## src/rtl/mar_pkg.sv

```systemverilog
// Shared state encoding and mode constants for the SAP memory address register and loader.
package mar_pkg;

  typedef enum logic [1:0] {
    S_RUN    = 2'd0,
    S_PIDLE  = 2'd1,
    S_PWRITE = 2'd2,
    S_PDONE  = 2'd3
  } state_t;

  localparam logic MODE_RUN  = 1'b0;
  localparam logic MODE_PROG = 1'b1;

endpackage

```

## src/rtl/mar_addr_ctr.sv

```systemverilog
// AW-bit address register with sync clear, load and increment; flags the top address.
module mar_addr_ctr
  import mar_pkg::*;
#(
  parameter int unsigned AW = 4
) (
  input  logic          clk,
  input  logic          clr,
  input  logic          ld_en,
  input  logic [AW-1:0] ld_val,
  input  logic          inc_en,
  output logic [AW-1:0] q,
  output logic          is_last_c
);

  logic [AW-1:0] cnt_q;
  logic [AW-1:0] cnt_d;

  // Load wins over increment; increment wraps naturally at AW bits.
  always_comb begin
    cnt_d = cnt_q;
    if (ld_en) begin
      cnt_d = ld_val;
    end else if (inc_en) begin
      cnt_d = cnt_q + AW'(1);
    end
  end

  always_ff @(posedge clk) begin
    if (clr) begin
      cnt_q <= '0;
    end else begin
      cnt_q <= cnt_d;
    end
  end

  assign q         = cnt_q;
  assign is_last_c = (cnt_q == {AW{1'b1}});

endmodule

```

## src/rtl/mar_loader.sv

```systemverilog
// SAP memory address register: RUN-mode WBUS load/increment, PROG-mode streaming RAM loader.
module mar_loader
  import mar_pkg::*;
#(
  parameter int unsigned BUS_W  = 8,
  parameter int unsigned AW     = 4,
  parameter int unsigned DW     = 4,
  parameter logic [AW-1:0] ORIGIN = '0
) (
  input  logic             CLK,
  input  logic             CLR,
  input  logic             MODE,
  input  logic [BUS_W-1:0] WBUS,
  input  logic             nLm,
  input  logic             nInc,
  input  logic [DW-1:0]    PROG_DATA,
  input  logic             PROG_VALID,
  output logic             PROG_READY,
  output logic [AW-1:0]    address,
  output logic [DW-1:0]    data,
  output logic             RAM_WE,
  output logic             PROG_DONE
);

  state_t        state_q;
  state_t        state_d;
  logic [DW-1:0] data_q;
  logic [DW-1:0] data_d;

  logic          addr_ld;
  logic [AW-1:0] addr_ld_val;
  logic          addr_inc;
  logic          addr_last_c;

  // Only the low AW/DW bits of WBUS are used; the rest is intentionally ignored.
  logic unused_wbus;
  assign unused_wbus = ^WBUS;

  mar_addr_ctr #(
    .AW (AW)
  ) u_addr_ctr (
    .clk       (CLK),
    .clr       (CLR),
    .ld_en     (addr_ld),
    .ld_val    (addr_ld_val),
    .inc_en    (addr_inc),
    .q         (address),
    .is_last_c (addr_last_c)
  );

  // Next-state, data and address-control decode.
  always_comb begin
    state_d     = state_q;
    data_d      = data_q;
    addr_ld     = 1'b0;
    addr_ld_val = WBUS[AW-1:0];
    addr_inc    = 1'b0;

    unique case (state_q)
      S_RUN: begin
        if (MODE == MODE_PROG) begin
          state_d     = S_PIDLE;
          addr_ld     = 1'b1;
          addr_ld_val = ORIGIN;
        end else if (!nLm) begin
          addr_ld = 1'b1;
          data_d  = WBUS[DW-1:0];
        end else if (!nInc) begin
          addr_inc = 1'b1;
        end
      end

      S_PIDLE: begin
        if (MODE == MODE_RUN) begin
          state_d = S_RUN;
        end else if (PROG_VALID) begin
          data_d  = PROG_DATA;
          state_d = S_PWRITE;
        end
      end

      // The write always completes; MODE is only looked at once we leave here.
      S_PWRITE: begin
        if (addr_last_c) begin
          state_d = S_PDONE;
        end else begin
          addr_inc = 1'b1;
          state_d  = S_PIDLE;
        end
      end

      S_PDONE: begin
        if (MODE == MODE_RUN) begin
          state_d = S_RUN;
        end
      end

      default: state_d = S_RUN;
    endcase
  end

  always_ff @(posedge CLK) begin
    if (CLR) begin
      state_q <= S_RUN;
      data_q  <= '0;
    end else begin
      state_q <= state_d;
      data_q  <= data_d;
    end
  end

  // Strobes are pure decodes of the state register.
  assign PROG_READY = (state_q == S_PIDLE);
  assign RAM_WE     = (state_q == S_PWRITE);
  assign PROG_DONE  = (state_q == S_PDONE);
  assign data       = data_q;

endmodule
```

## config.mk

```make
export PLATFORM = asap7
export DESIGN_NAME = mar_loader
export DESIGN_NICKNAME = d
export VERILOG_FILES = /design/src/rtl/mar_pkg.sv /design/src/rtl/mar_addr_ctr.sv /design/src/rtl/mar_loader.sv
export SDC_FILE = /design/constraint.sdc
export NUM_CORES = 1
export LEC_CHECK = 0
export ABC_AREA = 1
export BUFFER_PORTS_ARGS = -buffer_cell BUFx2_ASAP7_75t_R
export CAP_MARGIN = 20
export CORE_UTILIZATION = 53
export CORNER = BC
export CTS_CLUSTER_DIAMETER = 40
export DETAILED_ROUTE_END_ITERATION = 16
export PLACE_DENSITY = 0.81
export SLEW_MARGIN = 15
export SYNTH_ARGS = -nofsm -noshare
export SYNTH_HDL_FRONTEND = slang
export SYNTH_SLANG_ARGS = --single-unit
```

## constraint.sdc

```tcl
# times in ps, capacitances in fF
create_clock -name CLK -period 210 [get_ports CLK]
set_input_delay 0 -clock CLK [delete_from_list [all_inputs] [get_ports CLK]]
set_output_delay 0 -clock CLK [all_outputs]
set_load 2 [all_outputs]
```

## asap7_excerpts/config.mk

```make
# Excerpt of asap7/config.mk
# The design's config.mk overrides what is set with ?=.
export DONT_USE_CELLS          = *x1p*_ASAP7* *xp*_ASAP7*
export DONT_USE_CELLS          += SDF* ICG*
export PLACE_DENSITY ?= 0.60
export MIN_ROUTING_LAYER       ?= M2
export MIN_CLK_ROUTING_LAYER   ?= M4
export MAX_ROUTING_LAYER       ?= M7
```

## asap7_excerpts/tech.lef

```lef
# Excerpt of asap7/lef/asap7_tech_1x_201209.lef
LAYER M1
  TYPE ROUTING ;
  DIRECTION VERTICAL ;
  PITCH 0.036 ;
  WIDTH 0.018 ;
END M1
LAYER M2
  TYPE ROUTING ;
  DIRECTION HORIZONTAL ;
  WIDTH 0.018 ;
  PITCH 0.045 0.036 ;
END M2
LAYER M3
  TYPE ROUTING ;
  DIRECTION VERTICAL ;
  PITCH 0.036 ;
  WIDTH 0.018 ;
END M3
LAYER M4
  TYPE ROUTING ;
  DIRECTION HORIZONTAL ;
  PITCH 0.048 ;
  WIDTH 0.024 ;
END M4
LAYER M5
  TYPE ROUTING ;
  DIRECTION VERTICAL ;
  PITCH 0.048 ;
  WIDTH 0.024 ;
END M5
LAYER M6
  TYPE ROUTING ;
  DIRECTION HORIZONTAL ;
  PITCH 0.064 ;
  WIDTH 0.032 ;
END M6
LAYER M7
  TYPE ROUTING ;
  DIRECTION VERTICAL ;
  PITCH 0.064 ;
  WIDTH 0.032 ;
  TYPE ROUTING ;
  DIRECTION VERTICAL ;
END M7
# Excerpt of asap7/lef/asap7sc7p5t_28_R_1x_220121a.lef
SITE asap7sc7p5t
  CLASS CORE ;
  SIZE 0.054 BY 0.270 ;
END asap7sc7p5t
```

## asap7_excerpts/setRC.tcl

```tcl
# Excerpt of asap7/setRC.tcl
# Resistance in kohm and capacitance in fF, per um of wire. Final timing uses extracted values instead.
set_layer_rc -layer M2 -resistance 4.62311E-02 -capacitance 1.84542E-01
set_layer_rc -layer M3 -resistance 3.63251E-02 -capacitance 1.53955E-01
set_layer_rc -layer M4 -resistance 2.03083E-02 -capacitance 1.89434E-01
set_layer_rc -layer M5 -resistance 1.93005E-02 -capacitance 1.71593E-01
set_layer_rc -layer M6 -resistance 1.18619E-02 -capacitance 1.76146E-01
set_layer_rc -layer M7 -resistance 1.25311E-02 -capacitance 1.47030E-01
set_wire_rc -signal -resistance 3.23151E-02 -capacitance 1.73323E-01
set_wire_rc -clock -resistance 5.13971E-02 -capacitance 1.44549E-01
```

## asap7_excerpts/cells.lib

```liberty
/* Parts of the Liberty data used for synthesis and timing (excerpt, values as in the source). It
   holds, for a selection of cell families, the type with the most instances after synthesis (run
   1). It also covers part of the worst setup path after layout (run 1). Some of that path's arcs
   have their delay table, in full. Further tables are examples, with their first few index points
   only. Units and nominal conditions, the same in each file, are given once. Other cells,
   attributes and tables are omitted. */
/* asap7/lib/NLDM/asap7sc7p5t_INVBUF_RVT_FF_nldm_220122.lib.gz */
library (asap7sc7p5t_INVBUF_RVT_FF_nldm_211120) {
  delay_model : table_lookup;
  capacitive_load_unit (1,ff);
  leakage_power_unit : "1pW";
  time_unit : "1ps";
  voltage_unit : "1V";
  input_threshold_pct_fall : 50;
  input_threshold_pct_rise : 50;
  nom_temperature : 0;
  nom_voltage : 0.77;
  output_threshold_pct_fall : 50;
  output_threshold_pct_rise : 50;
  slew_lower_threshold_pct_fall : 10;
  slew_lower_threshold_pct_rise : 10;
  slew_upper_threshold_pct_fall : 90;
  slew_upper_threshold_pct_rise : 90;
  operating_conditions (PVT_0P77V_0C) {
    process : 1;
    temperature : 0;
    voltage : 0.77;
  }
  lu_table_template (delay_template_7x7_x1) {
    variable_1 : input_net_transition;
    variable_2 : total_output_net_capacitance;
  }
  cell (BUFx2_ASAP7_75t_R) {
    area : 0.0729;
    pin (Y) {
      direction : output;
      function : "A";
      timing () {
        related_pin : "A";
        timing_sense : positive_unate;
        timing_type : combinational;
        cell_rise (delay_template_7x7_x1) {
          index_1 ("5, 10, 20, 40, 80, 160, 320");
          index_2 ("1.44, 2.88, 5.76, 11.52, 23.04, 46.08, 92.16");
          values ( \
            "12.833, 15.1458, 19.2469, 27.0069, 42.2618, 72.6543, 133.354", \
            "14.375, 16.6819, 20.7855, 28.5441, 43.7948, 74.1835, 134.892", \
            "17.1077, 19.4002, 23.4934, 31.2509, 46.5124, 76.8973, 137.61", \
            "20.8177, 23.184, 27.2907, 35.1222, 50.3904, 80.7705, 141.482", \
            "25.6039, 28.1015, 32.3042, 40.0777, 55.4388, 85.8452, 146.558", \
            "31.6728, 34.398, 38.8072, 46.5747, 61.8341, 92.0182, 152.527", \
            "38.4882, 41.6179, 46.4592, 54.3858, 69.8277, 100.137, 160.306" \
          );
        }
      }
    }
    pin (A) {
      direction : input;
      capacitance : 0.577042;
      rise_capacitance : 0.577042;
      fall_capacitance : 0.576706;
    }
  }
  cell (INVx1_ASAP7_75t_R) {
    area : 0.04374;
    leakage_power () {
      value : 32.6162;
    }
    pin (Y) {
      direction : output;
      function : "!A";
    }
    pin (A) {
      direction : input;
      capacitance : 0.683716;
      rise_capacitance : 0.683678;
      fall_capacitance : 0.683716;
    }
  }
}
/* asap7/lib/NLDM/asap7sc7p5t_OA_RVT_FF_nldm_211120.lib.gz */
library (asap7sc7p5t_OA_RVT_FF_nldm_211120) {
  power_lut_template (power_template_7x7_x1) {
    variable_1 : input_transition_time;
    variable_2 : total_output_net_capacitance;
  }
  cell (OAI21x1_ASAP7_75t_R) {
    area : 0.11664;
    leakage_power () {
      value : 91.5746;
    }
    pin (Y) {
      direction : output;
      function : "(!A1 * !A2) + (!B)";
      internal_power () {
        related_pin : "B";
        when : "(!A1 * A2)";
        rise_power (power_template_7x7_x1) {
          index_1 ("5, 10");
          index_2 ("0.72, 1.44, 2.88");
          values ( \
            "0.448331, 0.457, 0.469057", \
            "0.437945, 0.443176, 0.454229" \
          );
        }
      }
    }
    pin (A1) {
      direction : input;
      capacitance : 1.23921;
      rise_capacitance : 1.23921;
      fall_capacitance : 1.22492;
    }
    pin (A2) {
      direction : input;
      capacitance : 1.07892;
      rise_capacitance : 1.07761;
      fall_capacitance : 1.07892;
    }
    pin (B) {
      direction : input;
      capacitance : 1.37889;
      rise_capacitance : 1.37827;
      fall_capacitance : 1.37889;
    }
  }
}
/* asap7/lib/NLDM/asap7sc7p5t_SIMPLE_RVT_FF_nldm_211120.lib.gz */
library (asap7sc7p5t_SIMPLE_RVT_FF_nldm_250407) {
  lu_table_template (delay_template_7x7) {
    variable_1 : input_net_transition;
    variable_2 : total_output_net_capacitance;
  }
  power_lut_template (power_template_7x7) {
    variable_1 : input_transition_time;
    variable_2 : total_output_net_capacitance;
  }
  cell (NAND2x1_ASAP7_75t_R) {
    area : 0.08748;
    cell_leakage_power : 73.0228;
    leakage_power () {
      value : 73.0228;
    }
    pin (Y) {
      direction : output;
      function : "(!A) + (!B)";
      timing () {
        related_pin : "B";
        timing_sense : negative_unate;
        timing_type : combinational;
        cell_fall (delay_template_7x7) {
          index_1 ("5, 10, 20, 40, 80, 160, 320");
          index_2 ("0.72, 1.44, 2.88, 5.76, 11.52, 23.04, 46.08");
          values ( \
            "5.07962, 6.60964, 9.56679, 15.401, 26.994, 50.1675, 96.4414", \
            "6.2146, 8.04685, 11.0664, 16.9149, 28.5445, 51.6913, 98.0291", \
            "7.52647, 9.95867, 13.8238, 19.9753, 31.6101, 54.7895, 101.113", \
            "9.01385, 12.2779, 17.3905, 25.3686, 37.7962, 60.9974, 107.375", \
            "10.4924, 14.7092, 21.5665, 32.2384, 48.427, 73.4517, 119.847", \
            "11.2839, 16.9624, 26.0131, 40.2937, 61.8858, 94.5008, 144.766", \
            "10.0819, 17.6799, 29.8127, 48.5209, 77.6413, 121.129, 186.739" \
          );
        }
      }
      internal_power () {
        related_pin : "B";
        rise_power (power_template_7x7) {
          index_1 ("5, 10");
          index_2 ("0.72, 1.44");
          values ( \
            "0.258992, 0.283162", \
            "0.236216, 0.257186" \
          );
        }
      }
    }
    pin (A) {
      direction : input;
      capacitance : 1.07898;
      rise_capacitance : 1.07898;
      fall_capacitance : 1.04531;
    }
    pin (B) {
      direction : input;
      capacitance : 1.08055;
      rise_capacitance : 1.07894;
      fall_capacitance : 1.08055;
    }
  }
  cell (NOR2x1_ASAP7_75t_R) {
    area : 0.08748;
    cell_leakage_power : 45.8729;
    leakage_power () {
      value : 45.8729;
    }
    pin (Y) {
      direction : output;
      function : "(!A * !B)";
    }
    pin (A) {
      direction : input;
      capacitance : 1.08944;
      rise_capacitance : 1.05275;
      fall_capacitance : 1.08944;
    }
    pin (B) {
      direction : input;
      capacitance : 1.10419;
      rise_capacitance : 1.10419;
      fall_capacitance : 1.10223;
    }
  }
}
```

; The excerpt's cells in the synthesized netlist (run 1)
[synth_cell_usage]
columns = cell, n, area_um2
row1 = OAI21x1, 22, 2.566
row2 = INVx1, 17, 0.744
row3 = NAND2x1, 14, 1.225
row4 = NOR2x1, 11, 0.962
row5 = BUFx2, 1, 0.073
row6 = other types (16), 50, 8.136
row7 = total, 115, 13.705

; Worst setup path after layout (run 1), arc by arc
; With extracted wires. A load is pins plus wire; the timer also models wire resistance, so a delay can differ from the table's value at that load.
[layout_path_start]
path_kind = register to register
launch_clk_at_ps = 28.8
[layout_arcs]
columns = cell, arc, edge_in_out, wire_delay_in_ps, input_transition_ps, output_load_fF, cell_delay_ps
row1 = DFFHQNx1, CLK -> QN, rise -> rise, 0.0, 13.8, 7.41, 58.5
row2 = INVx3, A -> Y, rise -> fall, 0.4, 52.9, 4.15, 13.3
row3 = NOR2x1, B -> Y, fall -> rise, 0.2, 18.2, 5.71, 22.8
row4 = BUFx3, A -> Y, rise -> rise, 0.6, 42.1, 7.69, 25.8
row5 = NAND2x1, B -> Y, rise -> fall, 0.8, 19.9, 1.46, 10.0
row6 = OAI21x1, B -> Y, fall -> rise, 0.1, 12.9, 0.62, 6.1
row7 = BUFx2, A -> Y, rise -> rise, 0.0, 11.6, 1.45, 14.8
row8 = OAI21x1, B -> Y, rise -> fall, 0.1, 7.7, 1.19, 8.1
row9 = AOI21x1, A2 -> Y, fall -> rise, 0.1, 13.4, 0.70, 9.3
[layout_path_end]
arrival_ps = 199.9
t_required_ps = 230.9
slack_ps = 31.0

==> impl_results.md, run 1 <==
* Run status: finished, final reports clean
* Clock skew at 2.05 ps
* DR WL M4 at 19 um
* Area grow syn2layout at 25.0%
* CORE AREA at 24.4 um^2
* Post-route minimum period at 179 ps
* Slowest cell on the critical path: DFFHQNx1
* Initial Utilization at between 50% and 60%
* Clock H-tree levels at 1
* CP Launch Type: register
* DRT Pass-1 Iters at 2
* Post-CTS Repair Setup Buffers at 0
* # diodes at 0
* Combinational group share of total power at between 40% and 50%
* DRC Markers at 0
* Final Instance Area at 17.1 um^2
* Sum of buffers and inverters on the critical path at 3
* Vias in the first global route at 1,065
* Die width at 7.09 um
* Worst setup margin at 31.0 ps
* Critical-path cell list: INVx3 > NOR2x1 > BUFx3 > NAND2x1 > OAI21x1 > BUFx2 > OAI21x1 > AOI21x1
* Setup WS pre-CTS at 40.6 ps
* GRT overflow at 0
* Fmax at 5590 MHz
* DR iter-0 viols at 2
* CP Data Arrival Time at about 200 ps
* Post-CTS resize count at 0
* Sw frac at 40.9%
* Int Power at 145 uW
* Crit path from: state_q[1]
* Root buffer cell: BUFx2
* Worst r2r src: state_q[1]
* Util after Layout at 70.2%
* Via count at 1,046
* CTS Buf Count at 3
* Nets at 171
* Yosys warns at 1
* I/O pin cnt at 29
* Syn Inst Count at 115
* Worst setup EP type: register
* CP delay by family, top: flip-flops
* Max cap viols at 0
* Leading area contributor after synthesis: DFFHQNx1
* Sequential-to-total area share from yosys stat at 21.3%
* Die area at ~50 um^2
* GPL Wtd Cong at 0.459
* Worst-path fanout max at 7
* Worst Hold Launch: PROG_VALID
* Clk buf depth at 2
* Least-Margin Pin Slew at 54.2 ps
* Antenna-violating nets left at 0
* Crit path top cell by count: OAI21x1
* Static Leak at about 0.01 uW
* Setup CP Type: register to register
* Avg Inst Size Synth at ~0.12 um^2
* Share of the synthesized area in the top cell type at 21.3%
* Flops & latches, synth at 10
* Critical Path RT at 231 ps
* Routed vias/inst at 5.59
* Net count after synthesis at 133
* WL final at 233 um
* Clk Latency, worst-skew pair at 30 ps
* Netlist cell types at 21
* # clock sinks at 10
* Pwr/cell area at 14,300 nW/um^2
* Rows at 18
* Tcrit/Tclk final at between 80% and 90%
* WL M3 at 111 um
* NetSw at 100 uW
* Sequential share of power at 36.3%
* Drt wl/cell at 1.25 um
* Largest net degree at the start of global routing at 11
* # hold bufs at CTS at 11
* Largest cells by area after synthesis: DFFHQNx1 (21%), OAI21x1 (19%), NAND2x1 (8.9%)
* RSZ-0062 raised after global routing: no
* CTS tree: done
* Worst Hold Class: input pin to register
* Clock power frac at 18.1%
* IO Port Bufs at 24
* Slew Limit Fails at 0
* Rel. slew slack at between 80 and 90%
* First-pass GRT wire length at roughly 430 um
* Post-Synthesis Cell Area at 13.7 um^2
* M2 WL at 87 um
* Slowest stage delay, CP at ~60 ps
* Worst-path clk slew at approximately 14 ps
* Post-DP HPWL at between 200 and 250 um
* Die H at 7.09 um
* Tot GR Track Use at under 10%
* Setup violators final at 0
* Share of cells above drive strength 1 at 39.7%
* Placed Instance Area at 16.1 um^2
* Fin Setup TNS at 0 ps
* Hold Fails Final Rpt at 0
* Maximum vdd drop at 5440 uV
metrics by stage:
step	cells	hold slack (ps)	power [uW]
2_1_floorplan	115	10.8	181
3_3_place_gp	173	18.0	197
3_5_place_dp	173	18.3	198
4_1_cts	187	7.16	247
5_1_grt	187	8.69	254
6_report	187	7.78	245
worst min-delay path, stage by stage:
cell	delay, ps
BUFx2	10
BUFx2	14
AOI21x1	10
INVx1	7
AOI21x1	7
worst paths after layout:
check	to	slack (ps)	cells past startpoint
setup / recovery	data[2]	31	8
hold / removal	state_q[0]	8	5
setup reg to reg	data[2]	31	8
hold reg to reg	data[0]	44	3
Yosys cell counts:
| cell type | instances |
|---|---|
| XOR2x2 | 2 |
| AOI21x1 | 10 |
| OA21x2 | 1 |
| INVx8 | 1 |
| NAND2x1 | 14 |
| NOR2x2 | 7 |
| INVx1 | 17 |
| BUFx6f | 1 |
| BUFx2 | 1 |
| NAND2x2 | 6 |
| NAND3x1 | 2 |
| BUFx12f | 1 |
| INVx3 | 1 |
| INVx4 | 1 |
| OAI21x1 | 22 |
| AND3x1 | 2 |
| NOR2x1 | 11 |
| INVx5 | 2 |
| AOI22x1 | 1 |
| DFFHQNx1 | 10 |
| AO21x1 | 2 |
cell type report:
class / count / area, um^2
well taps: 36 / 1.05
fillers: 147 / 7.28
flip-flops and latches: 10 / 2.92
inverters: 22 / 1.25
multi-input cells: 80 / 9.05
clock buffers: 3 / 0.219
repair buffers: 36 / 2.64
cell families after synthesis:
group | share of synthesized area (%)
AOI/OAI and AO/OA | 30.3
xor gates and xnor gates | 2.34
buffers and inverters | 12.7
DFF | 21.3
and+or+nand+nor | 33.4
power by group through the flow:
stage	clock (uW)	sequential, uW	combinational (uW)
6_report	44.4	89.1	112
5_1_grt	47.1	89.5	117
4_1_cts	45.1	89.1	113
3_5_place_dp	0	91.5	107
3_3_place_gp	0	91.3	106
2_1_floorplan	0	90.6	90.8
flip-flops by register name (all words and copies together), names as in the netlist:
name,flops
state_q,2
data,4
u_addr_ctr.q,4
layer usage:
metal  up-vias  global-route usage (%)  share of wire (%)
M7           -                       0                  0
M6           0                       0                  0
M5           0                    3.24                6.4
M4          22                    1.92                8.2
M3          50                    12.6                 48
M2         541                    14.3                 37
M1         433                       -                  -
cell usage in the layout (no fill, tap or decap):
master	instances
NOR2x2	7
AOI22x1	1
NAND2x2	6
INVx5	2
AO21x1	2
DFFHQNx1	10
NAND2x1	14
OA21x2	1
XOR2x2	2
INVx1	17
INVx3	1
AND3x1	2
BUFx3	1
OAI21x1	22
NAND3x1	2
NOR2x1	11
INVx4	1
BUFx2	38
INVx8	1
AOI21x1	10
Power figures use the tool's default switching activity.
==> run 2: changes to the inputs <==
--- a/config.mk
+++ b/config.mk
@@ -8,11 +8,13 @@
 export ABC_AREA = 1
 export BUFFER_PORTS_ARGS = -buffer_cell BUFx2_ASAP7_75t_R
 export CAP_MARGIN = 20
-export CORE_UTILIZATION = 53
+export CELL_PAD_IN_SITES_DETAIL_PLACEMENT = 0
+export CELL_PAD_IN_SITES_GLOBAL_PLACEMENT = 1
+export CORE_UTILIZATION = 40
 export CORNER = BC
 export CTS_CLUSTER_DIAMETER = 40
 export DETAILED_ROUTE_END_ITERATION = 16
-export PLACE_DENSITY = 0.81
+export PLACE_DENSITY_LB_ADDON = 0.1
 export SLEW_MARGIN = 15
 export SYNTH_ARGS = -nofsm -noshare
 export SYNTH_HDL_FRONTEND = slang
==> impl_results.md, run 2 (same netlist as run 1, synthesis figures left out) <==
* Root buffer cell: BUFx2
* Tot GR Track Use at 5.41% (-1.1 points)
* # clock sinks at 10 (unchanged)
* First-pass GRT wire length at 408 um (-4.2%)
* Rel. slew slack at 83.5% (+0.43 points)
* Worst Hold Launch: PROG_VALID
* Worst-path clk slew at 17 ps (+3 ps)
* Die width at 7.85 um (+11%)
* Initial Utilization at 41.8% (-14 points)
* Antenna-violating nets left at 0 (unchanged)
* IO Port Bufs at 24 (unchanged)
* Slew Limit Fails at 0 (unchanged)
* Hold Fails Final Rpt at 0 (unchanged)
* Max cap viols at 0 (unchanged)
* Share of cells above drive strength 1 at 40.1% (+0.40 points)
* DRT Pass-1 Iters at 2 (unchanged)
* Crit path top cell by count: OAI21x1
* Most frequent cells in the layout: BUFx2 (38), OAI21x1 (22), INVx1 (17)
* Die H at 7.85 um (+11%)
* Slowest cell on the critical path: DFFHQNx1
* Most common cell after layout, fill and taps aside: BUFx2
* # diodes at 0 (unchanged)
* Placed insts at 179 (+3.5%)
* Setup violators final at 0 (unchanged)
* Fmax at 5610 MHz (+0.46%)
* Largest net degree at the start of global routing at 11 (unchanged)
* GPL Wtd Cong at 0.465 (+1.4%)
* CORE AREA at 32.8 um^2 (+34%)
* Critical-path cell list: INVx3 > NOR2x1 > BUFx3 > NAND2x1 > OAI21x1 > BUFx2 > OAI21x1 > AOI21x1
* Static Leak at 0.0101 uW (+0.87%)
* Worst setup EP type: register
* Run status: finished, final reports clean
* WL final at 236 um (+1.3%)
* Slowest stage delay, CP at 59 ps (about the same)
* CP Data Arrival Time at 201 ps (about the same)
* Pwr/cell area at 14,900 nW/um^2 (+4.1%)
* Worst Hold Class: input pin to register
* Fin Setup TNS at 0 ps (unchanged)
* Nets at 171 (unchanged)
* Crit path from: state_q[1]
* Clk Latency, worst-skew pair at 30 ps (about the same)
* Drt wl/cell at 1.22 um (-2.4%)
* Grt M2 use at 11.5% (-2.7 points)
* Post-route minimum period at 178 ps (-0.817 ps)
* CP Launch Type: register
* Routed vias/inst at 5.04 (-9.9%)
* Via count at 978 (-6.5%)
* I/O pin cnt at 29 (unchanged)
* CP delay by family, top: flip-flops
* Clk buf depth at 2 (unchanged)
* Worst r2r src: state_q[1]
* Post-DP HPWL at 203 um (+0.64%)
* CTS tree: done
* Die area at 61.7 um^2 (+23%)
* Area grow syn2layout at 27.1%
* Setup CP Type: register to register
* Critical Path RT at 232 ps (about the same)
* RSZ-0062 raised after global routing: no
* Worst-path fanout max at 7 (unchanged)
* Vias in the first global route at 1,051 (-1.3%)
* Sum of buffers and inverters on the critical path at 3 (unchanged)
* Maximum vdd drop at 7550 uV (+39%)
* CTS Buf Count at 3 (unchanged)
* Clock skew at 1.82 ps (-0.229 ps)
* GRT overflow at 0 (unchanged)
* M4 Use GR at 2.15% (+0.23 points)
* M3 Use GR at 10.1% (-2.5 points)
* Tcrit/Tclk final at 84.9% (-0.39 points)
* Rows at 21 (+3)
* DRC Markers at 0 (unchanged)
* Post-route insts no fill at 194 (+3.7%)
* Least-Margin Pin Slew at 52.9 ps (-1.38 ps)
* Clock H-tree levels at 1 (unchanged)
* GR peak layer: M2
* DR iter-0 viols at 15 (+13)
[run 2: final timing paths]
path | slack (ps) | depth (start not counted) | end
max | 32 | 8 | data[3]
min | 5 | 5 | state_q[0]
max reg2reg | 32 | 8 | data[3]
min reg2reg | 43 | 3 | data[3]
[run 2: power by group]
group | internal (uW) | switching (uW) | leakage (uW)
logic | 44.5 | 67.1 | 0.00827
registers | 80.9 | 7.94 | 0.00162
clock network | 30.6 | 28.7 | 0.000217
total | 156 | 104 | 0.0101
[run 2: tightest hold or removal path, cell delays in order]
cell and delay (ps):
BUFx2 10, BUFx2 14, AOI21x1 9, INVx1 7, AOI21x1 7
[run 2: final cells by class]
class | instances | area [um^2]
inverter | 22 | 1.25
multi-input combinational | 80 | 9.05
clock buffer | 4 | 0.335
sequential | 10 | 2.92
timing repair buffer | 36 | 2.64
tap | 42 | 1.22
fill | 202 | 15.3
[run 2: metal layers]
layer	share of wire [%]	routed length (um)
M7	0	0
M5	6.8	16
M2	40	95
M6	0	0
M4	8.9	21
M3	44	103
[run 2: timing repair]
item | 4_1_cts | 5_1_grt
hold buffers | 11 | 0
hold endpoints to repair | 7 | 0
gates resized for setup | 0 | 0
setup buffers | 0 | 0
[run 2: metrics by stage]
stage	utilization, %	power, uW	hold slack (ps)	cell area [um^2]	worst slack, ps
after floorplan	-	181	10.8	13.7	50.4
after global placement	49.7	198	18.3	16.3	41.3
after detailed placement	49.7	198	18.2	16.3	40.9
after CTS	53.2	261	4.98	17.4	31.1
after global routing	53.2	269	5.06	17.4	25.1
final	53.2	260	5.11	17.4	31.8
==> run 3: changes to the inputs <==
--- a/config.mk
+++ b/config.mk
@@ -5,12 +5,12 @@
 export SDC_FILE = /design/constraint.sdc
 export NUM_CORES = 1
 export LEC_CHECK = 0
-export ABC_AREA = 1
+export ABC_AREA = 0
 export BUFFER_PORTS_ARGS = -buffer_cell BUFx2_ASAP7_75t_R
 export CAP_MARGIN = 20
 export CELL_PAD_IN_SITES_DETAIL_PLACEMENT = 0
 export CELL_PAD_IN_SITES_GLOBAL_PLACEMENT = 1
-export CORE_UTILIZATION = 40
+export CORE_UTILIZATION = 35
 export CORNER = BC
 export CTS_CLUSTER_DIAMETER = 40
 export DETAILED_ROUTE_END_ITERATION = 16
==> constraint.sdc (replaced) <==
# times in ps, capacitances in fF
create_clock -name CLK -period 174 [get_ports CLK]
set_input_delay 0 -clock CLK [delete_from_list [all_inputs] [get_ports CLK]]
set_output_delay 0 -clock CLK [all_outputs]
set_load 2 [all_outputs]
==> impl_results.md, run 3 <==
* Run status: finished, final reports clean
* Yosys warns at 1 (unchanged)
* Die width at 7.05 um (-10%)
* Slowest stage delay, CP at 53 ps (-6 ps)
* Tot GR Track Use at 5.49% (+0.085 points)
* Synth cell count leaders: INVx1 (13), DFFHQNx1 (10), AO21x1 (9)
* Area grow syn2layout at 40.1%
* Rows at 18 (-14%)
* CTS Buf Count at 3 (unchanged)
* Share of the synthesized area in the top cell type at 32.7% (+11 points)
* Flops & latches, synth at 10 (unchanged)
* Rel. slew slack at 84.1% (+0.67 points)
* Sequential-to-total area share from yosys stat at 32.7% (+11 points)
* CP Data Arrival Time at 175 ps (-26 ps)
* Hold Fails Final Rpt at 0 (unchanged)
* GPL Wtd Cong at 0.525 (+13%)
* Clk Latency, worst-skew pair at 29 ps (-2 ps)
* # diodes at 0 (unchanged)
* Least-Margin Pin Slew at 50.7 ps (-2.14 ps)
* Routed vias/inst at 5.54 (+10%)
* Root buffer cell: BUFx2
* Setup CP Type: register to register
* # clock sinks at 10 (unchanged)
* GRT overflow at 0 (unchanged)
* Placed insts at 138 (-23%)
* Avg Inst Size Synth at 0.119 um^2 (-0.34%)
* Die H at 7.05 um (-10%)
* Worst Hold Class: input pin to register
* Fmax at 6550 MHz (+17%)
* Netlist cell types at 20 (-4.8%)
* RSZ-0062 raised after global routing: no
* Clock H-tree levels at 1 (unchanged)
* Largest net degree at the start of global routing at 10 (-1)
* Setup violators final at 0 (unchanged)
* Share of cells above drive strength 1 at 49.5% (+9.4 points)
* Clock skew at 1.51 ps (-0.308 ps)
* Drt wl/cell at 1.38 um (+13%)
* Slowest cell on the critical path: DFFHQNx1
* Initial Utilization at 36.9% (-4.9 points)
* Tcrit/Tclk final at 87.8% (+2.9 points)
* Pwr/cell area at 18,200 nW/um^2 (+22%)
* Net count after synthesis at 93 (-30%)
* Slew Limit Fails at 0 (unchanged)
* DRT Pass-1 Iters at 3 (+1)
* Most common flop cell mapped by yosys: DFFHQNx1
* Worst setup EP type: register
* Post-CTS Repair Setup Buffers at 0 (unchanged)
* Post-DP HPWL at 158 um (-22%)
* Critical Path RT at 196 ps (-36 ps)
* Largest cells by area after synthesis: DFFHQNx1 (33%), OA211x2 (9.2%), AO21x1 (8.8%)
* Antenna-violating nets left at 0 (unchanged)
* Worst-path clk slew at 13 ps (-4 ps)
* IO Port Bufs at 24 (unchanged)
* First-pass GRT wire length at 345 um (-15%)
* Count leader, synth: INVx1
* Vias in the first global route at 831 (-21%)
* Most frequent cells in the layout: BUFx2 (31), INVx1 (13), DFFHQNx1 (10)
* WL final at 200 um (-15%)
* CORE AREA at 24.1 um^2 (-26%)
* I/O pin cnt at 29 (unchanged)
* DRC Markers at 0 (unchanged)
* Syn Inst Count at 75 (-35%)
* Post-route insts no fill at 145 (-25%)
* Max cap viols at 0 (unchanged)
* Critical-path cell list: AND4x1 > AO22x1 > OA211x2
* Static Leak at 0.00748 uW (-26%)
* Worst setup margin at 21.3 ps (-10.5 ps)
* CP Launch Type: register
* Ys async rst share at 0% (unchanged)
* Post-route minimum period at 153 ps (-25.5 ps)
* Clk buf depth at 2 (unchanged)
* Fin Setup TNS at 0 ps (unchanged)
* Worst-path fanout max at 9 (+2)
* Post-Synthesis Cell Area at 8.91 um^2 (-35%)
* Setup WS pre-CTS at 17.8 ps (-23.1 ps)
* Maximum vdd drop at 5010 uV (-34%)
* Die area at 49.6 um^2 (-20%)
* Leading area contributor after synthesis: DFFHQNx1
* Most common cell after layout, fill and taps aside: BUFx2
* DR iter-0 viols at 8 (-7)
* Nets at 129 (-25%)
* CTS tree: done
* Via count at 804 (-18%)
## run 3: per-layer routing
| layer | track usage, % | wire [um] | part of all wire [%] |
|---|---|---|---|
| M2 | 10.8 | 73 | 37 |
| M3 | 10.3 | 92 | 46 |
| M4 | 2.59 | 19 | 9.5 |
| M5 | 3.50 | 15 | 7.5 |
| M6 | 0 | 0 | 0 |
| M7 | 0 | 0 | 0 |
## run 3: area by class of cell
| cell class | instances | area, um^2 |
|---|---|---|
| Clock buffer | 3 | 0.219 |
| Fill cell | 153 | 11.7 |
| Inverter | 14 | 0.656 |
| Multi-Input combinational cell | 49 | 5.16 |
| Sequential cell | 10 | 2.92 |
| Tap cell | 36 | 1.05 |
| Timing Repair Buffer | 33 | 2.48 |
## run 3: worst max-delay path, delay by kind of cell (launching register included)
kind | cells | cell delay, ps
DFF | 1 | 53
AOI/OAI and AO/OA | 2 | 45
and+or+nand+nor | 1 | 46
## run 3: final timing paths
path | startpoint | end | slack (ps) | cells past startpoint
min reg2reg | u_addr_ctr.q[2] | u_addr_ctr.q[2] | 63 | 3
min | WBUS[3] | u_addr_ctr.q[3] | 2 | 3
max | state_q[0] | u_addr_ctr.q[1] | 21 | 3
max reg2reg | state_q[0] | u_addr_ctr.q[1] | 21 | 3
## run 3: cell families (layout without fill, tap and decap cells)
logic type / after synthesis / after routing / share of synthesized area, %
xor+xnor: 2 / 2 / 3.60
buf+inv: 16 / 50 / 9.33
simple gates: 20 / 20 / 20.1
flops: 10 / 10 / 32.7
compound gates: 27 / 27 / 34.2
## run 3: stage by stage
step | utilization [%] | total power, uW | instance area, um^2 | hold slack, ps
after floorplan | - | 154 | 8.91 | -3.32
after global placement | 49.6 | 177 | 12.0 | 9.95
after detailed placement | 49.6 | 177 | 12.0 | 10.2
after CTS | 51.7 | 230 | 12.5 | 2.14
after global routing | 51.7 | 236 | 12.5 | 1.58
final | 51.7 | 228 | 12.5 | 2.41
## run 3: repair_timing
action	in CTS	in global routing
endpoints found under the hold margin	2	0
resized for setup	0	0
hold buffers	4	0
## run 3: where the power goes
part	internal, uW	switching (uW)
registers	96.5	4.61
logic	42.0	32.6
clock network	23.3	28.7
total	162	65.9
